The PDK used here is IHP SG13G2 with a modified .lib file: the timing, capacitance and power values were changed, while the .lef, .gds and wire RC files are unchanged. All results below are for the modified .lib, and differ from what the original PDK gives.

==> src/rtl/fetch_aligner_pkg.sv <==
// Shared definitions for the instruction-fetch aligner: FSM states,
// full-length opcode marker and default reset PC.
package fetch_defs;

    typedef enum logic [2:0] {
        S_REQ   = 3'd0,
        S_DEC   = 3'd1,
        S_SPLIT = 3'd2,
        S_JOIN  = 3'd3,
        S_DRAIN = 3'd4
    } fetch_state_t;

    localparam logic [1:0]  OP_FULL          = 2'b11;
    localparam logic [31:0] DEFAULT_RESET_PC = 32'h0000_0000;

endpackage

==> src/rtl/fetch_aligner_decompressor.sv <==
// RV32C -> RV32I expander (combinational). Only the low halfword is
// decoded; unrecognised encodings expand to 32'h0 (an illegal instruction).
module Decompressor (
    input  logic [31:0] inst_in,
    output logic [31:0] inst_out
);

    logic [15:0] c;
    logic [4:0]  rd, rs2, rdp, rs1p;
    logic        unused_hi;

    assign c         = inst_in[15:0];
    assign unused_hi = ^inst_in[31:16];
    assign rd        = c[11:7];
    assign rs2       = c[6:2];
    assign rdp       = {2'b01, c[4:2]};
    assign rs1p      = {2'b01, c[9:7]};

    always_comb begin
        inst_out = 32'h0;
        case ({c[15:13], c[1:0]})
            5'b000_00: if (c[12:5] != 8'h0)
                inst_out = {2'b0, c[10:7], c[12:11], c[5], c[6], 2'b00, 5'd2, 3'b000, rdp, 7'h13};
            5'b010_00: inst_out = {5'b0, c[5], c[12:10], c[6], 2'b00, rs1p, 3'b010, rdp, 7'h03};
            5'b110_00: inst_out = {5'b0, c[5], c[12], rdp, rs1p, 3'b010, c[11:10], c[6], 2'b00, 7'h23};
            5'b000_01: inst_out = {{7{c[12]}}, c[6:2], rd, 3'b000, rd, 7'h13};
            // c.jal links to x1, c.j to x0; funct3 bit 2 tells them apart
            5'b001_01, 5'b101_01:
                inst_out = {c[12], c[8], c[10:9], c[6], c[7], c[2], c[11], c[5:3], c[12],
                            {8{c[12]}}, 4'b0, ~c[15], 7'h6f};
            5'b010_01: inst_out = {{7{c[12]}}, c[6:2], 5'd0, 3'b000, rd, 7'h13};
            5'b011_01: begin
                if (rd == 5'd2)
                    inst_out = {{3{c[12]}}, c[4:3], c[5], c[2], c[6], 4'b0, 5'd2, 3'b000, 5'd2, 7'h13};
                else
                    inst_out = {{15{c[12]}}, c[6:2], rd, 7'h37};
            end
            5'b100_01: begin
                case (c[11:10])
                    2'b00: inst_out = {7'b0000000, c[6:2], rs1p, 3'b101, rs1p, 7'h13};
                    2'b01: inst_out = {7'b0100000, c[6:2], rs1p, 3'b101, rs1p, 7'h13};
                    2'b10: inst_out = {{7{c[12]}}, c[6:2], rs1p, 3'b111, rs1p, 7'h13};
                    default: begin
                        case (c[6:5])
                            2'b00:   inst_out = {7'b0100000, rdp, rs1p, 3'b000, rs1p, 7'h33};
                            2'b01:   inst_out = {7'b0000000, rdp, rs1p, 3'b100, rs1p, 7'h33};
                            2'b10:   inst_out = {7'b0000000, rdp, rs1p, 3'b110, rs1p, 7'h33};
                            default: inst_out = {7'b0000000, rdp, rs1p, 3'b111, rs1p, 7'h33};
                        endcase
                    end
                endcase
            end
            5'b110_01, 5'b111_01:
                inst_out = {c[12], {3{c[12]}}, c[6:5], c[2], 5'd0, rs1p, 2'b00, c[13],
                            c[11:10], c[4:3], c[12], 7'h63};
            5'b000_10: inst_out = {7'b0, c[6:2], rd, 3'b001, rd, 7'h13};
            5'b010_10: inst_out = {4'b0, c[3:2], c[12], c[6:4], 2'b00, 5'd2, 3'b010, rd, 7'h03};
            5'b100_10: begin
                if (!c[12])
                    inst_out = (rs2 == 5'd0) ? {12'b0, rd, 3'b000, 5'd0, 7'h67}
                                             : {7'b0, rs2, 5'd0, 3'b000, rd, 7'h33};
                else if (rs2 == 5'd0 && rd == 5'd0)
                    inst_out = 32'h0010_0073;
                else if (rs2 == 5'd0)
                    inst_out = {12'b0, rd, 3'b000, 5'd1, 7'h67};
                else
                    inst_out = {7'b0, rs2, rd, 3'b000, rd, 7'h33};
            end
            5'b110_10: inst_out = {4'b0, c[8:7], c[12], rs2, 5'd2, 3'b010, c[11:9], 2'b00, 7'h23};
            default: ;
        endcase
    end

endmodule

==> src/rtl/fetch_aligner.sv <==
// Instruction-fetch aligner: word fetch, halfword extraction, split joins.
// Compressed support is built only when FETCH_RVC_EN is defined.
module fetch_aligner
    import fetch_defs::*;
#(
    parameter logic [31:0] RESET_PC = DEFAULT_RESET_PC
) (
    input  logic        clk,
    input  logic        rst,
    output logic        imem_req,
    output logic [29:0] imem_addr,
    input  logic        imem_valid,
    input  logic [31:0] imem_rdata,
    output logic        inst_valid,
    input  logic        inst_ready,
    output logic [31:0] inst_out,
    output logic [31:0] inst_pc,
    output logic        inst_is_c,
    input  logic        redirect,
    input  logic [31:0] redirect_pc
);

`ifdef FETCH_RVC_EN
    localparam logic [31:0] PC_MASK = ~32'h1;
`else
    localparam logic [31:0] PC_MASK = ~32'h3;
`endif

    fetch_state_t state, state_nx;
    logic [31:0]  pc, pc_nx, wbuf, wbuf_nx, ld_inst;
    logic [29:0]  drain_addr, drain_addr_nx;
    logic         ld, ld_c, slot_free, req_open;

    assign slot_free = !inst_valid || inst_ready;
    assign req_open  = (state == S_REQ || state == S_SPLIT || state == S_DRAIN) && !imem_valid;

`ifdef FETCH_RVC_EN
    logic [15:0] hold, hold_nx, half;
    logic [31:0] dec_inst;
    logic        is_c;

    assign half = pc[1] ? wbuf[31:16] : wbuf[15:0];
    assign is_c = half[1:0] != OP_FULL;

    Decompressor u_dec (
        .inst_in  ({16'h0, half}),
        .inst_out (dec_inst)
    );
`endif

    always_comb begin
        imem_req  = 1'b0;
        imem_addr = pc[31:2];
        case (state)
            S_REQ:   imem_req = 1'b1;
            S_SPLIT: begin imem_req = 1'b1; imem_addr = pc[31:2] + 30'd1; end
            S_DRAIN: begin imem_req = 1'b1; imem_addr = drain_addr; end
            default: ;
        endcase
        if (rst) imem_req = 1'b0;
    end

    always_comb begin
        state_nx      = state;
        pc_nx         = pc;
        wbuf_nx       = wbuf;
        drain_addr_nx = drain_addr;
        ld            = 1'b0;
        ld_inst       = wbuf;
        ld_c          = 1'b0;
`ifdef FETCH_RVC_EN
        hold_nx       = hold;
`endif
        case (state)
            S_REQ: if (imem_valid) begin wbuf_nx = imem_rdata; state_nx = S_DEC; end
            S_DEC: if (slot_free) begin
`ifdef FETCH_RVC_EN
                if (is_c) begin
                    ld = 1'b1; ld_inst = dec_inst; ld_c = 1'b1;
                    pc_nx = pc + 32'd2;
                    state_nx = pc[1] ? S_REQ : S_DEC;
                end else if (!pc[1]) begin
                    ld = 1'b1; pc_nx = pc + 32'd4; state_nx = S_REQ;
                end else begin
                    hold_nx = half; state_nx = S_SPLIT;
                end
`else
                ld = 1'b1; pc_nx = pc + 32'd4; state_nx = S_REQ;
`endif
            end
`ifdef FETCH_RVC_EN
            S_SPLIT: if (imem_valid) begin wbuf_nx = imem_rdata; state_nx = S_JOIN; end
            // pc stays odd-halfword, so S_DEC continues with the upper half of the new word
            S_JOIN: if (slot_free) begin
                ld = 1'b1; ld_inst = {wbuf[15:0], hold};
                pc_nx = pc + 32'd4; state_nx = S_DEC;
            end
`endif
            S_DRAIN: if (imem_valid) state_nx = S_REQ;
            default: state_nx = S_REQ;
        endcase
        // an open request must still complete on the bus, so drain it at its old address
        if (redirect) begin
            ld    = 1'b0;
            pc_nx = redirect_pc & PC_MASK;
            if (req_open) begin
                state_nx      = S_DRAIN;
                drain_addr_nx = imem_addr;
            end else begin
                state_nx = S_REQ;
            end
        end
    end

    always_ff @(posedge clk or posedge rst) begin
        if (rst) begin
            state      <= S_REQ;
            pc         <= RESET_PC & PC_MASK;
            wbuf       <= 32'h0;
            drain_addr <= 30'h0;
            inst_valid <= 1'b0;
            inst_out   <= 32'h0;
            inst_pc    <= 32'h0;
        end else begin
            state      <= state_nx;
            pc         <= pc_nx;
            wbuf       <= wbuf_nx;
            drain_addr <= drain_addr_nx;
            if (redirect) begin
                inst_valid <= 1'b0;
            end else if (ld) begin
                inst_valid <= 1'b1;
                inst_out   <= ld_inst;
                inst_pc    <= pc;
            end else if (inst_ready) begin
                inst_valid <= 1'b0;
            end
        end
    end

`ifdef FETCH_RVC_EN
    always_ff @(posedge clk or posedge rst) begin
        if (rst) begin
            hold      <= 16'h0;
            inst_is_c <= 1'b0;
        end else begin
            hold <= hold_nx;
            if (ld && !redirect) inst_is_c <= ld_c;
        end
    end
`else
    assign inst_is_c = 1'b0;
`endif

endmodule

==> config.mk <==
export PLATFORM = ihp-sg13g2
export DESIGN_NAME = fetch_aligner
export DESIGN_NICKNAME = d
export VERILOG_FILES = /design/src/rtl/fetch_aligner_pkg.sv /design/src/rtl/fetch_aligner_decompressor.sv /design/src/rtl/fetch_aligner.sv
export SDC_FILE = /design/constraint.sdc
export NUM_CORES = 1
export LEC_CHECK = 0
export BUFFER_PORTS_ARGS = -buffer_cell sg13g2_buf_4
export CAP_MARGIN = 20
export CORE_MARGIN = 22
export CORE_UTILIZATION = 49
export DETAILED_ROUTE_END_ITERATION = 6
export LIB_FILES = /design/modified/sg13g2_stdcell_typ_1p20V_25C.lib
export PLACE_DENSITY = 0.78
export SYNTH_ARGS = -nofsm -noshare
export SYNTH_HDL_FRONTEND = slang
export SYNTH_SLANG_ARGS = --single-unit
==> constraint.sdc <==
create_clock -name clk -period 4.8 [get_ports clk]
set_input_delay 0.48 -clock clk [delete_from_list [all_inputs] [get_ports clk]]
set_output_delay 0.48 -clock clk [all_outputs]
set_load 0.02 [all_outputs]
==> ihp-sg13g2_excerpts/config.mk <==
# Excerpt of ihp-sg13g2/config.mk
# The design's config.mk overrides what is set with ?=.
export DONT_USE_CELLS += \
sg13g2_lgcp_1 \
sg13g2_sighold \
sg13g2_slgcp_1 \
sg13g2_dfrbp_2
export IO_PLACER_V ?= Metal2
export IO_PLACER_H ?= Metal3
export CORE_MARGIN ?= 17.5
export PLACE_DENSITY ?= 0.65
export MIN_ROUTING_LAYER    ?= Metal2
export MAX_ROUTING_LAYER    ?= Metal5
==> ihp-sg13g2_excerpts/tech.lef <==
# Excerpt of ihp-sg13g2/lef/sg13g2_tech.lef
LAYER Metal2
  TYPE ROUTING ;
  DIRECTION VERTICAL ;
  PITCH 0.48 ;
  WIDTH 0.20 ;
END Metal2
LAYER Metal3
  TYPE ROUTING ;
  DIRECTION HORIZONTAL ;
  PITCH 0.42 ;
  WIDTH 0.20 ;
END Metal3
LAYER Metal4
  TYPE ROUTING ;
  DIRECTION VERTICAL ;
  PITCH 0.48 ;
  WIDTH 0.20 ;
END Metal4
LAYER Metal5
  TYPE ROUTING ;
  DIRECTION HORIZONTAL ;
  PITCH 0.42 ;
  WIDTH 0.20 ;
END Metal5
# Excerpt of ihp-sg13g2/lef/sg13g2_stdcell.lef
SITE CoreSite
  CLASS CORE ;
  SIZE 0.48 BY 3.78 ;
END CoreSite
==> ihp-sg13g2_excerpts/setRC.tcl <==
# Excerpt of ihp-sg13g2/setRC.tcl
# kohm/um and pF/um, for estimates until the routed wires are extracted.
set_layer_rc -layer Metal2 -resistance 2.53519E-03 -capacitance 1.69121E-04
set_layer_rc -layer Metal3 -resistance 1.54329E-03 -capacitance 1.82832E-04
set_layer_rc -layer Metal4 -resistance 6.31424E-04 -capacitance 1.66454E-04
set_layer_rc -layer Metal5 -resistance 6.84051E-04 -capacitance 8.57431E-05
set_wire_rc -signal -resistance 2.07259E-03 -capacitance 1.73072E-04
set_wire_rc -clock -resistance 2.48603E-03 -capacitance 1.44812E-04
==> ihp-sg13g2_excerpts/modified/cells.lib <==
/* Modified .lib (not the original IHP SG13G2 values) */
/* Excerpt of the modified library that the flow read. It holds, for a selection of cell families,
   the type with the most total area after synthesis of run 1. Some cells of the worst setup path
   after layout of run 1 are included. Delay tables are given for some arcs of that path, cut to the
   rows and columns near its slews and loads. Where several tables fit an arc's edges, the slowest
   sets its delay; tables that set no delay on this path are left out. Further tables are examples,
   with their first few index points only. Everything else is left out. */
/* /design/modified/sg13g2_stdcell_typ_1p20V_25C.lib (modified) */
library (sg13g2_stdcell_typ_1p20V_25C) {
  delay_model : table_lookup;
  capacitive_load_unit (1,pf);
  leakage_power_unit : "1pW";
  time_unit : "1ns";
  voltage_unit : "1V";
  input_threshold_pct_fall : 50;
  input_threshold_pct_rise : 50;
  nom_voltage : 1.2;
  output_threshold_pct_fall : 50;
  output_threshold_pct_rise : 50;
  slew_lower_threshold_pct_fall : 20;
  slew_lower_threshold_pct_rise : 20;
  slew_upper_threshold_pct_fall : 80;
  slew_upper_threshold_pct_rise : 80;
  power_lut_template (POWER_7x7ds1) {
    variable_1 : input_transition_time;
    variable_2 : total_output_net_capacitance;
  }
  lu_table_template (TIMING_DELAY_7x7ds1) {
    variable_1 : input_net_transition;
    variable_2 : total_output_net_capacitance;
  }
  power_lut_template (passive_POWER_7x1ds1) {
    variable_1 : input_transition_time;
  }
  cell (sg13g2_a21o_1) {
    area : 12.7008;
    cell_leakage_power : 136.135;
    pin (X) {
      direction : "output";
      function : "((A1*A2)+B1)";
      max_capacitance : 0.3;
      timing () {
        related_pin : "A1";
        timing_sense : positive_unate;
        timing_type : combinational;
        cell_rise (TIMING_DELAY_7x7ds1) {
          index_1 ("0.0186, 0.0966, 0.174");
          index_2 ("0.001, 0.0234");
          values ( \
            "0.137307, 0.257482", \
            "0.198293, 0.31868", \
            "0.241514, 0.36381" \
          );
        }
      }
    }
    pin (A1) {
      direction : "input";
      capacitance : 0.00277193;
      rise_capacitance : 0.00276418;
      fall_capacitance : 0.00277969;
    }
    pin (A2) {
      direction : "input";
      capacitance : 0.00286349;
      rise_capacitance : 0.00290842;
      fall_capacitance : 0.00281855;
    }
    pin (B1) {
      direction : "input";
      capacitance : 0.00268426;
      rise_capacitance : 0.00274988;
      fall_capacitance : 0.00261866;
    }
  }
  cell (sg13g2_and2_1) {
    area : 9.072;
    cell_leakage_power : 134.858;
    pin (X) {
      direction : "output";
      function : "(A*B)";
      max_capacitance : 0.3;
      timing () {
        related_pin : "A";
        timing_sense : positive_unate;
        timing_type : combinational;
        cell_rise (TIMING_DELAY_7x7ds1) {
          index_1 ("0.0186, 0.0966, 0.174");
          index_2 ("0.001, 0.0234, 0.039");
          values ( \
            "0.0901646, 0.183712, 0.243148", \
            "0.133943, 0.228813, 0.288146", \
            "0.162671, 0.258665, 0.318305" \
          );
        }
      }
    }
    pin (A) {
      direction : "input";
      capacitance : 0.00325448;
      rise_capacitance : 0.00325679;
      fall_capacitance : 0.00325215;
    }
    pin (B) {
      direction : "input";
      capacitance : 0.00324623;
      rise_capacitance : 0.00331456;
      fall_capacitance : 0.00317791;
    }
  }
  cell (sg13g2_buf_1) {
    area : 7.2576;
    cell_leakage_power : 143.412;
    pin (X) {
      direction : "output";
      function : "A";
      max_capacitance : 0.3;
      timing () {
        related_pin : "A";
        timing_sense : positive_unate;
        timing_type : combinational;
        cell_rise (TIMING_DELAY_7x7ds1) {
          index_1 ("0.0966, 0.174, 0.3294");
          index_2 ("0.0234, 0.039, 0.0648");
          values ( \
            "0.182058, 0.235307, 0.322922", \
            "0.20835, 0.261498, 0.34926", \
            "0.247299, 0.300347, 0.387712" \
          );
        }
      }
    }
    pin (A) {
      direction : "input";
      capacitance : 0.00212759;
      rise_capacitance : 0.00215517;
      fall_capacitance : 0.00210001;
    }
  }
  cell (sg13g2_buf_4) {
    area : 14.5152;
    pin (X) {
      direction : "output";
      function : "A";
      max_capacitance : 1.2;
      timing () {
        related_pin : "A";
        timing_sense : positive_unate;
        timing_type : combinational;
        cell_fall (TIMING_DELAY_7x7ds1) {
          index_1 ("0.0186, 0.0966");
          index_2 ("0.001, 0.0936");
          values ( \
            "0.0761824, 0.154508", \
            "0.121811, 0.201367" \
          );
        }
      }
    }
    pin (A) {
      direction : "input";
      capacitance : 0.00348002;
      rise_capacitance : 0.00362765;
      fall_capacitance : 0.0033324;
    }
  }
  cell (sg13g2_dfrbpq_1) {
    area : 48.9888;
    cell_leakage_power : 689.197;
    pin (Q) {
      direction : "output";
      function : "IQ";
      max_capacitance : 0.3;
      timing () {
        related_pin : "CLK";
        timing_sense : non_unate;
        timing_type : rising_edge;
        cell_rise (TIMING_DELAY_7x7ds1) {
          index_1 ("0.0186, 0.0966");
          index_2 ("0.0234, 0.039");
          values ( \
            "0.321256, 0.384064", \
            "0.376568, 0.439544" \
          );
        }
      }
    }
    pin (CLK) {
      direction : "input";
      capacitance : 0.00288047;
      rise_capacitance : 0.00308812;
      fall_capacitance : 0.0026382;
      internal_power () {
        rise_power (passive_POWER_7x1ds1) {
          index_1 ("0.0186, 0.0966, 0.174");
          values ( \
            "0.0157969, 0.0152445, 0.0152823" \
          );
        }
      }
    }
    pin (D) {
      direction : "input";
      capacitance : 0.0014764;
      rise_capacitance : 0.00146591;
      fall_capacitance : 0.00148691;
    }
    pin (RESET_B) {
      direction : "input";
      capacitance : 0.00529013;
      rise_capacitance : 0.00530045;
      fall_capacitance : 0.00528152;
    }
    ff (IQ,IQN) {
      clear : "RESET_B'";
      clocked_on : "CLK";
      next_state : "D";
    }
  }
  cell (sg13g2_inv_1) {
    area : 5.4432;
    cell_leakage_power : 54.1828;
    pin (Y) {
      direction : "output";
      function : "!(A)";
      max_capacitance : 0.3;
      timing () {
        related_pin : "A";
        timing_sense : negative_unate;
        timing_type : combinational;
        cell_rise (TIMING_DELAY_7x7ds1) {
          index_1 ("0.0186, 0.0966");
          index_2 ("0.001, 0.0234");
          values ( \
            "0.0269398, 0.111215", \
            "0.0521818, 0.166866" \
          );
        }
      }
    }
    pin (A) {
      direction : "input";
      capacitance : 0.00252336;
      rise_capacitance : 0.0025689;
      fall_capacitance : 0.00247782;
    }
  }
  cell (sg13g2_mux2_1) {
    area : 18.144;
    cell_leakage_power : 288.217;
    pin (X) {
      direction : "output";
      function : "(!S*A0)+(S*A1)";
      max_capacitance : 0.3;
      timing () {
        related_pin : "S";
        timing_sense : negative_unate;
        timing_type : combinational;
        when : "(A0 * !A1)";
        cell_fall (TIMING_DELAY_7x7ds1) {
          index_1 ("0.174, 0.3294");
          index_2 ("0.001, 0.0234, 0.039");
          values ( \
            "0.260909, 0.349857, 0.398994", \
            "0.302106, 0.39118, 0.440182" \
          );
        }
      }
      internal_power () {
        related_pin : "S";
        rise_power (POWER_7x7ds1) {
          index_1 ("0.0186, 0.0966, 0.174");
          index_2 ("0.001, 0.0234");
          values ( \
            "0.00753372, 0.00784962", \
            "0.00745791, 0.00775779", \
            "0.00743201, 0.00767313" \
          );
        }
      }
    }
    pin (A0) {
      direction : "input";
      capacitance : 0.00336447;
      rise_capacitance : 0.00341584;
      fall_capacitance : 0.00331308;
    }
    pin (A1) {
      direction : "input";
      capacitance : 0.00349038;
      rise_capacitance : 0.00354155;
      fall_capacitance : 0.00343921;
    }
    pin (S) {
      direction : "input";
      capacitance : 0.00611088;
      rise_capacitance : 0.00616687;
      fall_capacitance : 0.00605488;
    }
  }
  cell (sg13g2_nand2_1) {
    area : 7.2576;
    cell_leakage_power : 118.619;
    pin (Y) {
      direction : "output";
      function : "!(A*B)";
      max_capacitance : 0.3;
    }
    pin (A) {
      direction : "input";
      capacitance : 0.00279935;
      rise_capacitance : 0.00283981;
      fall_capacitance : 0.00275889;
    }
    pin (B) {
      direction : "input";
      capacitance : 0.00288878;
      rise_capacitance : 0.00300315;
      fall_capacitance : 0.00277439;
    }
  }
  cell (sg13g2_nand2b_1) {
    area : 9.072;
    pin (Y) {
      direction : "output";
      function : "!(!A_N*B)";
      max_capacitance : 0.3;
      timing () {
        related_pin : "A_N";
        timing_sense : positive_unate;
        timing_type : combinational;
        cell_rise (TIMING_DELAY_7x7ds1) {
          index_1 ("0.0966, 0.174, 0.3294, 0.6408");
          index_2 ("0.0234, 0.039, 0.0648");
          values ( \
            "0.207534, 0.267414, 0.36606", \
            "0.237179, 0.296964, 0.395559", \
            "0.280851, 0.340516, 0.438451", \
            "0.344207, 0.403536, 0.501399" \
          );
        }
      }
    }
    pin (A_N) {
      direction : "input";
      capacitance : 0.00217491;
      rise_capacitance : 0.00220394;
      fall_capacitance : 0.00214589;
    }
    pin (B) {
      direction : "input";
      capacitance : 0.00293461;
      rise_capacitance : 0.0030494;
      fall_capacitance : 0.00281983;
    }
  }
  cell (sg13g2_nor2_1) {
    area : 7.2576;
    cell_leakage_power : 98.679;
    pin (Y) {
      direction : "output";
      function : "!(A+B)";
      max_capacitance : 0.3;
      timing () {
        related_pin : "A";
        timing_sense : negative_unate;
        timing_type : combinational;
        cell_rise (TIMING_DELAY_7x7ds1) {
          index_1 ("0.0186, 0.0966, 0.174");
          index_2 ("0.001, 0.0234, 0.039");
          values ( \
            "0.070892, 0.29223, 0.443956", \
            "0.110882, 0.344828, 0.497064", \
            "0.132611, 0.390721, 0.5449" \
          );
        }
      }
    }
    pin (A) {
      direction : "input";
      capacitance : 0.00319271;
      rise_capacitance : 0.00316279;
      fall_capacitance : 0.00322264;
    }
    pin (B) {
      direction : "input";
      capacitance : 0.00306501;
      rise_capacitance : 0.00314241;
      fall_capacitance : 0.00298761;
    }
  }
  cell (sg13g2_o21ai_1) {
    area : 9.072;
    cell_leakage_power : 150.702;
    pin (Y) {
      direction : "output";
      function : "!((A1+A2)*B1)";
      max_capacitance : 0.3;
      timing () {
        related_pin : "A1";
        timing_sense : negative_unate;
        timing_type : combinational;
        cell_rise (TIMING_DELAY_7x7ds1) {
          index_1 ("0.0186, 0.0966, 0.174");
          index_2 ("0.001, 0.0234, 0.039");
          values ( \
            "0.0915729, 0.306369, 0.453448", \
            "0.130627, 0.350764, 0.498231", \
            "0.156021, 0.388758, 0.536765" \
          );
        }
      }
    }
    pin (A1) {
      direction : "input";
      capacitance : 0.00340527;
      rise_capacitance : 0.00349882;
      fall_capacitance : 0.00331171;
    }
    pin (A2) {
      direction : "input";
      capacitance : 0.00337401;
      rise_capacitance : 0.00356282;
      fall_capacitance : 0.0031852;
    }
    pin (B1) {
      direction : "input";
      capacitance : 0.00324173;
      rise_capacitance : 0.00333262;
      fall_capacitance : 0.00315084;
    }
  }
  cell (sg13g2_or4_1) {
    area : 14.5152;
    cell_leakage_power : 110.457;
    pin (X) {
      direction : "output";
      function : "(A+B+C+D)";
      max_capacitance : 0.3;
      timing () {
        related_pin : "A";
        timing_sense : positive_unate;
        timing_type : combinational;
        cell_rise (TIMING_DELAY_7x7ds1) {
          index_1 ("0.0186, 0.0966, 0.174");
          index_2 ("0.001, 0.0234, 0.039");
          values ( \
            "0.0790335, 0.160513, 0.21221", \
            "0.129437, 0.210738, 0.262452", \
            "0.164267, 0.247013, 0.298538" \
          );
        }
      }
    }
    pin (A) {
      direction : "input";
      capacitance : 0.00222555;
      rise_capacitance : 0.00223688;
      fall_capacitance : 0.00221422;
    }
    pin (B) {
      direction : "input";
      capacitance : 0.00214755;
      rise_capacitance : 0.00217774;
      fall_capacitance : 0.00211737;
    }
    pin (C) {
      direction : "input";
      capacitance : 0.00211938;
      rise_capacitance : 0.00216322;
      fall_capacitance : 0.00207554;
    }
    pin (D) {
      direction : "input";
      capacitance : 0.00204877;
      rise_capacitance : 0.00213845;
      fall_capacitance : 0.00195909;
    }
  }
  cell (sg13g2_tielo) {
    area : 7.2576;
    cell_leakage_power : 52.0632;
    pin (L_LO) {
      direction : "output";
      function : "0";
    }
  }
  cell (sg13g2_xor2_1) {
    area : 14.5152;
    cell_leakage_power : 188.513;
    pin (X) {
      direction : "output";
      function : "(A^B)";
      max_capacitance : 0.3;
      timing () {
        related_pin : "A";
        timing_sense : non_unate;
        timing_type : combinational;
        cell_rise (TIMING_DELAY_7x7ds1) {
          index_1 ("0.0186, 0.0966, 0.174");
          index_2 ("0.001, 0.0234");
          values ( \
            "0.0939619, 0.305067", \
            "0.139743, 0.358027", \
            "0.16776, 0.402608" \
          );
        }
      }
      internal_power () {
        related_pin : "B";
        rise_power (POWER_7x7ds1) {
          index_1 ("0.0186, 0.0966");
          index_2 ("0.001, 0.0234");
          values ( \
            "0.00794106, 0.00747315", \
            "0.00716229, 0.00710025" \
          );
        }
      }
    }
    pin (A) {
      direction : "input";
      capacitance : 0.00603253;
      rise_capacitance : 0.00610433;
      fall_capacitance : 0.00596072;
    }
    pin (B) {
      direction : "input";
      capacitance : 0.00539239;
      rise_capacitance : 0.00547761;
      fall_capacitance : 0.00530717;
    }
  }
}
Results with the modified .lib:
Word-level counts from Yosys, hierarchy flattened
Cells that the tools add are included. Widths: inputs -> output; s select.

Add/subtract/negate cells: 2. Equality and inequality tests: 6. Multiplexer cells: 18. Bitwise operators: 1. Reduce and logical (&&, ||, !) cells: 16.

Operators by type and width (count): $mux 32 (3); $pmux 30 s2 (1); $add 32x3->32 const B (1); $add 30x1->30 const B (1); $mux 3 (5); $ne 3x3->1 const B (3); $pmux 3 s3 (1); $mux 1 (8); $reduce_and 2->1 (4); $reduce_bool 2->1 (2); $eq 3x1->1 const B (1); $eq 3x2->1 const B (1); $eq 3x3->1 const B (1); $logic_not 3->1 (1); $logic_or 1x1->1 (3); $reduce_and 3->1 (1); $reduce_bool 3->1 (1); $reduce_or 3->1 (1); $logic_not 1->1 (2); $logic_and 1x1->1 (1); $not 1->1 (1).

Register bits after elaboration: 162. Bits of input ports: 69.

Longest topological paths before layout
Gate-level depths: netlist of run 1.

Depth after elaboration: 7. Gate-level depth with buffers: 7. Depth with buffers taken out: 5.

Worst setup path after synthesis of run 1
OpenSTA, ideal clock, no wires.

Path type: reg-to-reg. Start point: reg pc[5]. End point: reg pc[22]. Data arrival time: 1.693 ns. Setup slack: 2.908 ns. Stages on the path, launching flop included: 8. Buffers on the path: 2. Period minus slack after synthesis: 1.892 ns. Path through: dfrbpq_1 buf_16 nand3_1 nor3_2 buf_8 nand4_1 xor2_1 o21ai_1.

Word-level cells in the longest chain between the ends: 4.

Ends and longest elaborated chain: start, declared (RTL line fetch_aligner.sv:30) `logic [31:0] pc, pc_nx, wbuf, wbuf_nx, ld_inst;`; start signal, assigned (RTL line fetch_aligner.sv:118) `pc <= RESET_PC & PC_MASK;`; start signal, assigned (RTL line fetch_aligner.sv:126) `pc <= pc_nx;`; $add 32x3->32 (RTL line fetch_aligner.sv:88) `ld = 1'b1; pc_nx = pc + 32'd4; state_nx = S_REQ;`; $mux 32 (RTL line fetch_aligner.sv:76) `S_DEC: if (slot_free) begin`; $mux 32 (RTL line fetch_aligner.sv:74) `case (state)`; $mux 32 (RTL line fetch_aligner.sv:103) `if (redirect) begin`.

Every way passes these cells. The select of a mux whose other input is x is not followed. A chain may end at the register's enable or synchronous reset.

Final worst setup path of run 1
Start point: reg state[0]. End point: out imem_addr[23].

Word-level cells in the longest chain between the ends: 2. Elaborated cells on any way between the ends: 3. Those cells by class: 2 x eq/ne; 1 x mux.

Ends and longest elaborated chain: start, declared (RTL line fetch_aligner.sv:29) `fetch_state_t state, state_nx;`; start signal, assigned (RTL line fetch_aligner.sv:125) `state <= state_nx;`; $eq 3x3->1 or $eq 3x2->1 (tied branches) (RTL line fetch_aligner.sv:54) `case (state)`; $pmux 30 s2 * (RTL line fetch_aligner.sv:54); end, declared (RTL line fetch_aligner.sv:11) `output logic [29:0] imem_addr,`.

Every way passes the cells marked *; elsewhere a longest branch is shown, timed or not.

The excerpt's cells in the synthesized netlist of run 1
Cells by type: dfrbpq_1 (count 157, total area 7691.2 um^2); mux2_1 (count 153, total area 2776.0 um^2); xor2_1 (count 24, total area 348.4 um^2); o21ai_1 (count 29, total area 263.1 um^2); nand2_1 (count 35, total area 254.0 um^2); buf_1 (count 33, total area 239.5 um^2); and2_1 (count 8, total area 72.6 um^2); buf_4 (count 3, total area 43.5 um^2); nor2_1 (count 6, total area 43.5 um^2); nand2b_1 (count 3, total area 27.2 um^2); or4_1 (count 1, total area 14.5 um^2); a21o_1 (count 1, total area 12.7 um^2); inv_1 (count 2, total area 10.9 um^2); tielo (count 1, total area 7.3 um^2); other types (19) (count 65, total area 896.3 um^2); all cells (count 521, total area 12700.8 um^2).

Slew, load and delay along the final worst setup path of run 1
Loads are pin plus wire capacitance. Wire resistance can move a delay away from a plain table lookup.

Path type: reg-to-output. Launch clock arrival: 0.4483 ns.

Arc by arc: dfrbpq_1 (pins CLK->Q, transitions rise->rise, input wire delay 0.0000 ns, slew at the input 0.0333 ns, load 0.0378 pF, cell delay 0.3892 ns, arrival at the output 0.8375 ns); nand2b_1 (pins A_N->Y, transitions rise->rise, input wire delay 0.0004 ns, slew at the input 0.2295 ns, load 0.0550 pF, cell delay 0.3724 ns, arrival at the output 1.2103 ns); buf_1 (pins A->X, transitions rise->rise, input wire delay 0.0001 ns, slew at the input 0.3217 ns, load 0.0541 pF, cell delay 0.3489 ns, arrival at the output 1.5594 ns); buf_1 (pins A->X, transitions rise->rise, input wire delay 0.0013 ns, slew at the input 0.2750 ns, load 0.0570 pF, cell delay 0.3472 ns, arrival at the output 1.9079 ns); mux2_1 (pins S->X, transitions rise->fall, input wire delay 0.0008 ns, slew at the input 0.2892 ns, load 0.0144 pF, cell delay 0.3445 ns, arrival at the output 2.2532 ns); buf_4 (pins A->X, transitions fall->fall, input wire delay 0.0002 ns, slew at the input 0.0936 ns, load 0.0285 pF, cell delay 0.1434 ns, arrival at the output 2.3968 ns).

Data arrival time: 2.3974 ns. Data required time: 4.3200 ns. Setup slack: 1.9226 ns.

Results with the modified .lib:
==> results.md, run 1 <==
## Die
- Starting Density: 49.8%
- die span in y: 205 µm
- TAP cells: 0
- Die Footprint: 42000 µm²
- number of top-level pins: 166
- die width: 205 µm
- number of cell rows: 42
- core area: 25500 µm²

## Synthesis
- Synth top area share: 60.6%
- summed instance area of the synthesized netlist: 12700 µm²
- basic-gate share of the synthesized area counting and, or, nand and nor cells: 7.43%
- warnings from Yosys: 1
- dominant cell type by area after synthesis: dfrbpq_1
- sequential area share after synthesis: 60.6%
- parity-gate share of the synthesized area counting xor and xnor cells: 3.20%
- top cells by area, synth: dfrbpq_1 61%, mux2_1 22%, xor2_1 2.7%
- fraction of synthesized area in multiplexers: 22.2%
- most used flip-flop cell after synthesis: dfrbpq_1
- Cell variety after synth: 33
- largest family of logic cells by synthesized area: multiplexers
- synthesis-stage register bit count: 157
- share of the synthesized area in compound gates (AO/OA/AOI/OAI): 2.24%
- number of standard cells after synthesis: 521
- mean instance size in the synthesized netlist: 24.4 µm²

## Setup path
- critical path capture point type: primary output
- startpoint class of the critical path: flip-flop
- critical-path maximum fanout: 8
- data required time of the critical path: 4320 ps
- type of the worst setup path: reg -> out
- data arrival time of the worst path: 2400 ps

## Cells and area
- layout net count: 816
- final cell count without fillers: 748
- Layout area overhead: 29.6%
- fraction of layout cells with a size suffix above 1: 29.7%
- Antenna diodes: 0
- fill cell total of the finished layout: 1129
- final design instance area without fill: 16500 µm²
- fraction of the core area covered by cells at the end of the flow: 64.5%
- most frequent standard cell in the layout excluding fill and tap cells: buf_4
- top library cells by usage in the layout, fill and taps aside: 160 x buf_4, 157 x dfrbpq_1, 153 x mux2_1

## GRT
- global routing usage summed across all routing layers: 7.97%
- maximum number of pins on one net before global-route repair: 17
- number of antenna violations at the first check in global routing: 0
- number of global-route vias before repair: 5183
- total overflow reported by the global router: 0
- global-route wire length before repair: 37800 µm

## Route
- Vias per Instance: 6.13
- Via Count: 4588
- wire per inst: 33.0 µm
- count of unresolved DRC violations after routing: 0
- max layer used: Metal4
- sum of Metal4 wire segment lengths after detailed routing: 210 µm
- number of nets still failing antenna checks after routing: 0
- initial drt markers: 203
- DRT Metal2 WL: 12600 µm
- detailed-router iteration count before antenna repair: 4
- total wire length after detailed routing: 24700 µm
- routed length on Metal3: 12000 µm

## Power
- PnR Total Power: 5680 µW
- IR drop worst, VDD: 3060 µV
- Static Leakage: 0.745 µW
- areal power density over the cells: 345 nW/µm²

## Clock network
- H-tree level count: 5
- post_cts resized: 0
- post-CTS setup buffer count: 0
- Max Buffers Root-to-Sink: 3
- number of sinks handled by clock tree synthesis: 157
- count of hold-fix buffers inserted at cts: 0
- CTS buffer count: 49
- Clock Root Buffer: buf_8
- Worst-Skew Late Latency: 460 ps
- clock tree from TritonCTS: done
- clock-pin slew on the worst setup and hold paths: 30 ps

## Place
- total cell area at the placement stage: 14900 µm²
- Placer Congestion: 0.544
- count of buffers inserted at the top-level ports: 160
- HPWL reported at the end of detailed placement: 18800 µm
- Cell Count Post-Placement: 696

## Run
- max-cap violation count: 0

## STA
- # setup viols final: 0
- final sum of negative setup slack: 0 ps
- measured slew at the worst slew-check pin: 1070 ps
- pins over their fanout limit: 1
- achievable clock frequency: 348 MHz
- portion of the clock cycle consumed by the worst path in the final layout: 59.9%
- slew margin rel.: 57.2%
- final slew viol count: 0
- Final min period: 2880 ps
- Max Clock Skew: 11.0 ps
- Hold Vio Cnt, Final: 0
- setup repair after global routing missed its margin: false

## Status
- result of the run: finished with violations
- violations in the final reports: max-fanout violations

## Hold path
- Worst Hold Class: in -> reg

final cells by class:
class	instances	area (µm²)	area share, %
Timing Repair Buffer	220	2770	16.8
Multi-Input combinational cell	314	4450	27.0
Clock inverter	3	16.3	0.0992
Clock buffer	49	1500	9.14
Tie cell	3	21.8	0.132
Sequential cell	157	7690	46.7
Inverter	2	10.9	0.0661
report_power, final:
part	total (µW)	internal [µW]	switching, µW
clock	1630	1200	430
sequential	3280	3130	143
combinational	779	458	321
registers in the layout, indices dropped and copies added, names as in the netlist:
name and cells:
inst_pc 30, ld_inst 32, inst_out 32, state 2, pc 30, drain_addr 30, inst_valid 1
logic make-up (layout without fill, tap and decap cells):
family,after synthesis,in the layout
muxes,155,155
and+or+nand+nor,100,100
xor gates and xnor gates,28,28
other,1,3
DFF,157,157
buffers and inverters,49,274
AOI/OAI and AO/OA,31,31
per-stage QoR:
stage                     setup slack (ps)  hold slack, ps
after global routing                  1640             222
after detailed placement              1800             453
after CTS                             1840             241
after floorplan                        122             441
final                                 1920             254
after global placement                1860             447
worst max-delay path, cell delays in order (launching register included):
cell and delay, ps:
dfrbpq_1 390, nand2b_1 370, buf_1 350, buf_1 350
mux2_1 340, buf_4 140
cell usage after synthesis (3+ instances only):
master and number:
nand3_1 12, xnor2_1 4, o21ai_1 29, nor2_1 6, buf_1 33, buf_4 3, nor2b_1 3, nand4_1 15
nand2b_1 3, and2_1 8, and4_1 3, nand2_1 35, buf_8 8, xor2_1 24, nor3_1 3, and3_1 4
mux2_1 153, dfrbpq_1 157
metal layers:
layer   track usage [%]  vias to the layer above
Metal3             13.9                       42
Metal1                -                     2399
Metal2             18.5                     2147
Metal4                0                        0
Metal5                0                        -
worst paths after layout:
path	from	endpoint	slack, ps	cells after the start
setup / recovery	state[0]	imem_addr[23]	1920	5
hold / removal	redirect_pc[6]	pc[6]	250	3
setup reg to reg	state[0]	inst_out[7]	1960	5
hold reg to reg	ld_inst[3]	inst_out[3]	460	1
max in group asynchronous	rst	pc[10]	3130	6
min in group asynchronous	rst	ld_inst[11]	620	3
Note: power is estimated with default switching activity, not from simulation.
==> inputs of run 2 (changes only) <==
clock period = 2.52 ns   (was 4.8 ns; I/O delays follow)
Results with the modified .lib:
==> run 2 against run 1 <==
Effect of this change: the run still ends with max-fanout violations unresolved; combinational power grew 94%; critical path depth down 1; sequential power grew 90%; design area up 0.32%; clock power is 90% higher; hold slack worse by 230 ps; highest routed layer unchanged.
==> results.md, run 2 (synthesis results as in run 1) <==
## Status
- result of the run: finished with violations
- violations in the final reports: max-fanout violations

## Clock network
- Worst-Skew Late Latency: 460 ps, about the same
- CTS buffer count: 49, unchanged
- Clock Root Buffer: buf_8
- H-tree level count: 5, unchanged
- Max Buffers Root-to-Sink: 3, unchanged
- clock tree from TritonCTS: done
- number of sinks handled by clock tree synthesis: 157, unchanged
- clock-pin slew on the worst setup and hold paths: 30 ps, about the same

## Route
- Via Count: 4615, +0.59%
- initial drt markers: 219, +7.9%
- Vias per Instance: 6.12, -0.21%
- detailed-router iteration count before antenna repair: 5, +1
- wire per inst: 33.8 µm, +2.1%
- count of unresolved DRC violations after routing: 0, unchanged
- number of nets still failing antenna checks after routing: 0, unchanged
- total wire length after detailed routing: 25500 µm, +3.0%

## STA
- Min Hold Slack: 28.4 ps, -226 ps
- slew margin rel.: 82.2%, +25 points
- measured slew at the worst slew-check pin: 446 ps, -629 ps
- Max Clock Skew: 12.0 ps, +1.02 ps
- Hold Vio Cnt, Final: 0, unchanged
- achievable clock frequency: 421 MHz
- final slew viol count: 0, unchanged
- final sum of negative setup slack: 0 ps, unchanged
- portion of the clock cycle consumed by the worst path in the final layout: 94.3%
- pins over their fanout limit: 1, unchanged
- # setup viols final: 0, unchanged
- setup repair after global routing missed its margin: false
- Final min period: 2380 ps
- smallest setup slack after layout: 143 ps, -1780 ps

## Cells and area
- fraction of layout cells with a size suffix above 1: 29.8%, +0.16 points
- final cell count without fillers: 754, +0.80%
- fill cell total of the finished layout: 1135, +0.53%
- most frequent standard cell in the layout excluding fill and tap cells: buf_4
- top library cells by usage in the layout, fill and taps aside: 160 x buf_4, 157 x dfrbpq_1, 153 x mux2_1
- Layout area overhead: 30.0%
- Antenna diodes: 0, unchanged
- layout net count: 822, +0.74%

## Setup path
- critical path capture point type: primary output
- critical-path cell with the highest stage delay: dfrbpq_1
- CP startpoint: state[0]
- startpoint of the lowest-slack register-to-register path: pc[5]
- startpoint class of the critical path: flip-flop
- data required time of the critical path: 2270 ps, -2050 ps
- count of cells along the worst register-to-register path: 6, +1
- worst reg2reg path endpoint: pc[16]
- critical path's largest stage delay: 420 ps, +30 ps
- critical-path maximum fanout: 8, unchanged
- critical path, cell by cell: nand2b_1 -> buf_1 -> mux2_1 -> buf_4
- register-to-register setup slack: 380 ps, -1580 ps
- type of the worst setup path: reg -> out
- data arrival time of the worst path: 2130 ps, -270 ps

## Place
- Cell Count Post-Placement: 702, +0.86%
- count of buffers inserted at the top-level ports: 160, unchanged
- HPWL reported at the end of detailed placement: 19300 µm, +2.4%
- worst slack at placement: 418 ps, -1380 ps
- Placer Congestion: 0.549, +0.86%

## Run
- max-cap violation count: 0, unchanged

## GRT
- global routing usage summed across all routing layers: 8.12%, +0.15 points
- routing layer with the top usage in global route: Metal2
- maximum number of pins on one net before global-route repair: 17, unchanged
- GR Util Metal2: 19.6%, +1.1 points
- global-route wire length before repair: 38300 µm, +1.4%
- number of global-route vias before repair: 5197, +0.27%
- Metal4 Resource Use GR: 0%, unchanged
- total overflow reported by the global router: 0, unchanged
- number of antenna violations at the first check in global routing: 0, unchanged
- Metal3 Resource Use GR: 13.6%, -0.30 points

## Hold path
- Worst Hold Class: in -> reg
- start point of the worst min-delay path: redirect_pc[30]
- worst hold stages: 3, unchanged
- worst-case hold path end point: pc[30]

## Die
- Die Footprint: 42000 µm², unchanged
- TAP cells: 0, unchanged
- die width: 205 µm, unchanged
- core area: 25500 µm², unchanged
- number of cell rows: 42, unchanged
- die span in y: 205 µm, unchanged
- Starting Density: 49.8%, unchanged
- number of top-level pins: 166, unchanged

## Power
- areal power density over the cells: 657 nW/µm², +90%
- IR drop worst, VDD: 4680 µV, +53%
- Static Leakage: 0.744 µW, -0.22%

-- run 2: cell types whose count changed in the layout (fill, tap and decap cells not counted) --
| cell | previous run | this run |
|---|---|---|
| buf_2 | 5 | 7 |
| inv_4 | 0 | 1 |
| buf_1 | 55 | 59 |
| inv_1 | 5 | 4 |
-- run 2: worst max-delay path, delay by kind of cell (launching register included) --
| family | cells | cell delay [ps] |
|---|---|---|
| buf+inv | 2 | 530 |
| simple gates | 1 | 360 |
| flops | 1 | 420 |
| mux | 1 | 360 |
-- run 2: routing by layer --
layer / share of wire [%] / routed length, µm / vias up
Metal3: 47 / 12000 / 34
Metal1: - / - / 2412
Metal2: 52 / 13300 / 2169
Metal5: 0 / 0 / -
Metal4: 0.75 / 190 / 0
-- run 2: per-stage QoR --
step | utilization, % | power, µW | instance area (µm²)
floorplan | - | 6960 | 12700
global placement | 58.7 | 7760 | 15000
detailed placement | 58.7 | 7810 | 15000
CTS | 64.7 | 10900 | 16500
global route | 64.7 | 11100 | 16500
finish | 64.7 | 10900 | 16500
-- run 2: final cells by class --
cell class                      count  area [µm²]  area share, %
Sequential cell                   157        7690           46.6
Multi-Input combinational cell    314        4450           27.0
Clock inverter                      3        16.3         0.0989
Inverter                            2        16.3         0.0989
Clock buffer                       49        1500           9.11
Timing Repair Buffer              226        2810           17.0
Tie cell                            3        21.8          0.132
-- run 2: worst max path at each step --
stage and end:
2_1_floorplan pc[22], 3_3_place_gp inst_pc[26], 3_5_place_dp inst_pc[30], 4_1_cts imem_addr[20], 5_1_grt imem_addr[24], 6_report imem_addr[24]
-- run 2: where the power goes --
part | total (µW) | internal [µW] | switching, µW
clock | 3100 | 2280 | 818
combinational | 1510 | 873 | 634
sequential | 6240 | 5970 | 273
total | 10900 | 9130 | 1730
-- run 2: repair_timing --
item	4_1_cts	5_1_grt
setup endpoints to repair	0	3
hold buffers	0	0
endpoints found under the hold margin	0	0
setup buffers	0	0
gates resized for setup	0	1
==> inputs of run 3 (changes only) <==
SETUP_SLACK_MARGIN = 0.4   (was unset)
Results with the modified .lib:
==> run 3 against run 2 <==
Effect of this change: the flow still finishes with violations (max-fanout violations); sequential power hardly changed; first-iteration DRC count increased by 3.7%; count of clock-buffer cells in the layout did not move; largest power group unchanged.
==> results.md, run 3 (synthesis results as in run 1) <==
## Status
- result of the run: finished with violations
- violations in the final reports: max-fanout violations

## Route
- Via Count: 4647, +0.69%
- wire per inst: 33.7 µm, -0.24%
- Vias per Instance: 6.13, +0.16%
- routed length on Metal3: 12000 µm, about the same
- detailed-router iteration count before antenna repair: 4, -1
- total wire length after detailed routing: 25500 µm, +0.29%
- number of nets still failing antenna checks after routing: 0, unchanged
- sum of Metal4 wire segment lengths after detailed routing: 218 µm, +15%
- count of unresolved DRC violations after routing: 0, unchanged
- initial drt markers: 227, +3.7%
- DRT Metal2 WL: 13300 µm, +0.26%

## GRT
- total overflow reported by the global router: 0, unchanged
- number of global-route vias before repair: 5211, +0.27%
- global routing usage summed across all routing layers: 8.13%, +0.0093 points
- number of antenna violations at the first check in global routing: 0, unchanged
- global-route wire length before repair: 38400 µm, +0.13%
- maximum number of pins on one net before global-route repair: 17, unchanged

## Setup path
- type of the worst setup path: reg -> reg
- critical-path maximum fanout: 8, unchanged
- critical path capture point type: flip-flop
- startpoint class of the critical path: flip-flop
- data required time of the critical path: 2750 ps, +480 ps
- data arrival time of the worst path: 2260 ps, +130 ps

## Power
- Static Leakage: 0.741 µW, -0.30%
- areal power density over the cells: 655 nW/µm², -0.36%
- IR drop worst, VDD: 4690 µV, +0.31%

## Cells and area
- fill cell total of the finished layout: 1132, -0.26%
- Antenna diodes: 0, unchanged
- top library cells by usage in the layout, fill and taps aside: 164 x buf_4, 155 x dfrbpq_1, 153 x mux2_1
- fraction of layout cells with a size suffix above 1: 30.7%, +0.90 points
- layout net count: 826, +0.49%
- Layout area overhead: 30.6%
- fraction of the core area covered by cells at the end of the flow: 65.0%, +0.28 points
- most frequent standard cell in the layout excluding fill and tap cells: buf_4
- Register Area: 7690 µm², about the same
- total area of multi-input combinational cells: 4460 µm², +0.16%

## Die
- die width: 205 µm, unchanged
- die span in y: 205 µm, unchanged
- Starting Density: 49.8%, unchanged
- core area: 25500 µm², unchanged
- TAP cells: 0, unchanged
- Die Footprint: 42000 µm², unchanged
- number of cell rows: 42, unchanged
- number of top-level pins: 166, unchanged

## Clock network
- clock-pin slew on the worst setup and hold paths: 30 ps, about the same
- CTS buffer count: 49, unchanged
- Max Buffers Root-to-Sink: 3, unchanged
- H-tree level count: 5, unchanged
- clock tree from TritonCTS: done
- Worst-Skew Late Latency: 460 ps, about the same
- Clock Root Buffer: buf_8
- number of sinks handled by clock tree synthesis: 157, unchanged

## STA
- Final min period: 2030 ps, -347 ps
- setup repair after global routing missed its margin: true
- achievable clock frequency: 493 MHz, +17%
- final slew viol count: 0, unchanged
- Max Clock Skew: 11.8 ps, -0.181 ps
- # setup viols final: 0, unchanged
- measured slew at the worst slew-check pin: 455 ps, +9.54 ps
- Hold Vio Cnt, Final: 0, unchanged
- final sum of negative setup slack: 0 ps, unchanged
- slew margin rel.: 81.8%, -0.38 points
- portion of the clock cycle consumed by the worst path in the final layout: 80.5%, -14 points
- pins over their fanout limit: 1, unchanged

## Place
- count of buffers inserted at the top-level ports: 160, unchanged
- HPWL reported at the end of detailed placement: 19300 µm, unchanged
- Placer Congestion: 0.549, unchanged

## Hold path
- Worst Hold Class: in -> reg

## Run
- max-cap violation count: 0, unchanged

## run 3: cell types whose count changed in the layout (fill, tap and decap cells not counted)
cell | previous run | this run
buf_1 | 59 | 58
buf_2 | 7 | 8
nor3_1 | 3 | 2
nor3_2 | 2 | 3
buf_4 | 160 | 164
dfrbpq_1 | 157 | 155
dfrbpq_2 | 0 | 2
## run 3: area by class of cell
cell class | count | share of cell area (%)
Clock buffer | 49 | 9.07
Clock inverter | 3 | 0.0985
Inverter | 2 | 0.0985
Multi-Input combinational cell | 314 | 26.9
Sequential cell | 157 | 46.4
Tie cell | 3 | 0.131
Timing Repair Buffer | 230 | 17.3
## run 3: what timing repair did
item | in CTS | in global routing
setup endpoints to repair | 29 | 36
setup buffers | 4 | 0
hold buffers | 0 | 0
pin swaps | 1 | 2
resized for setup | 3 | 6
## run 3: path summary, 6_finish.rpt
check / start / endpoint / slack (ps) / cells past startpoint
hold reg to reg: ld_inst[1] / inst_out[1] / 460 / 1
hold / removal: redirect_pc[30] / pc[30] / 30 / 3
max in group asynchronous: rst / drain_addr[7] / 1470 / 5
min in group asynchronous: rst / pc[4] / 290 / 3
setup reg to reg: pc[5] / pc[16] / 490 / 7
setup / recovery: pc[5] / pc[16] / 490 / 7
## run 3: critical path, cell delays in order (launching register included)
cell	delay, ps
dfrbpq_1	360
nand3_1	210
buf_4	160
nor3_2	200
buf_2	230
nand4_1	220
xor2_1	260
o21ai_1	180
## run 3: report_power, final
part	internal (µW)	total, µW	switching (µW)
logic	878	1510	637
registers	5970	6240	273
clock network	2280	3100	818
total	9130	10900	1730
## run 3: metal layers
metal,GRT usage [%],part of all wire [%]
Metal5,0,0
Metal4,0,0.85
Metal2,19.6,52
Metal3,13.6,47
## run 3: per-stage QoR
step / total power [µW] / hold WS [ps] / worst slack [ps] / instance area (µm²) / instances
3_5_place_dp: 7810 / 454 / 418 / 15000 / 702
5_1_grt: 11100 / 2.00 / 345 / 16600 / 758
2_1_floorplan: 6960 / 394 / 628 / 12700 / 523
3_3_place_gp: 7760 / 445 / 465 / 15000 / 702
4_1_cts: 10900 / 7.49 / 410 / 16600 / 758
6_report: 10900 / 27.7 / 490 / 16600 / 758
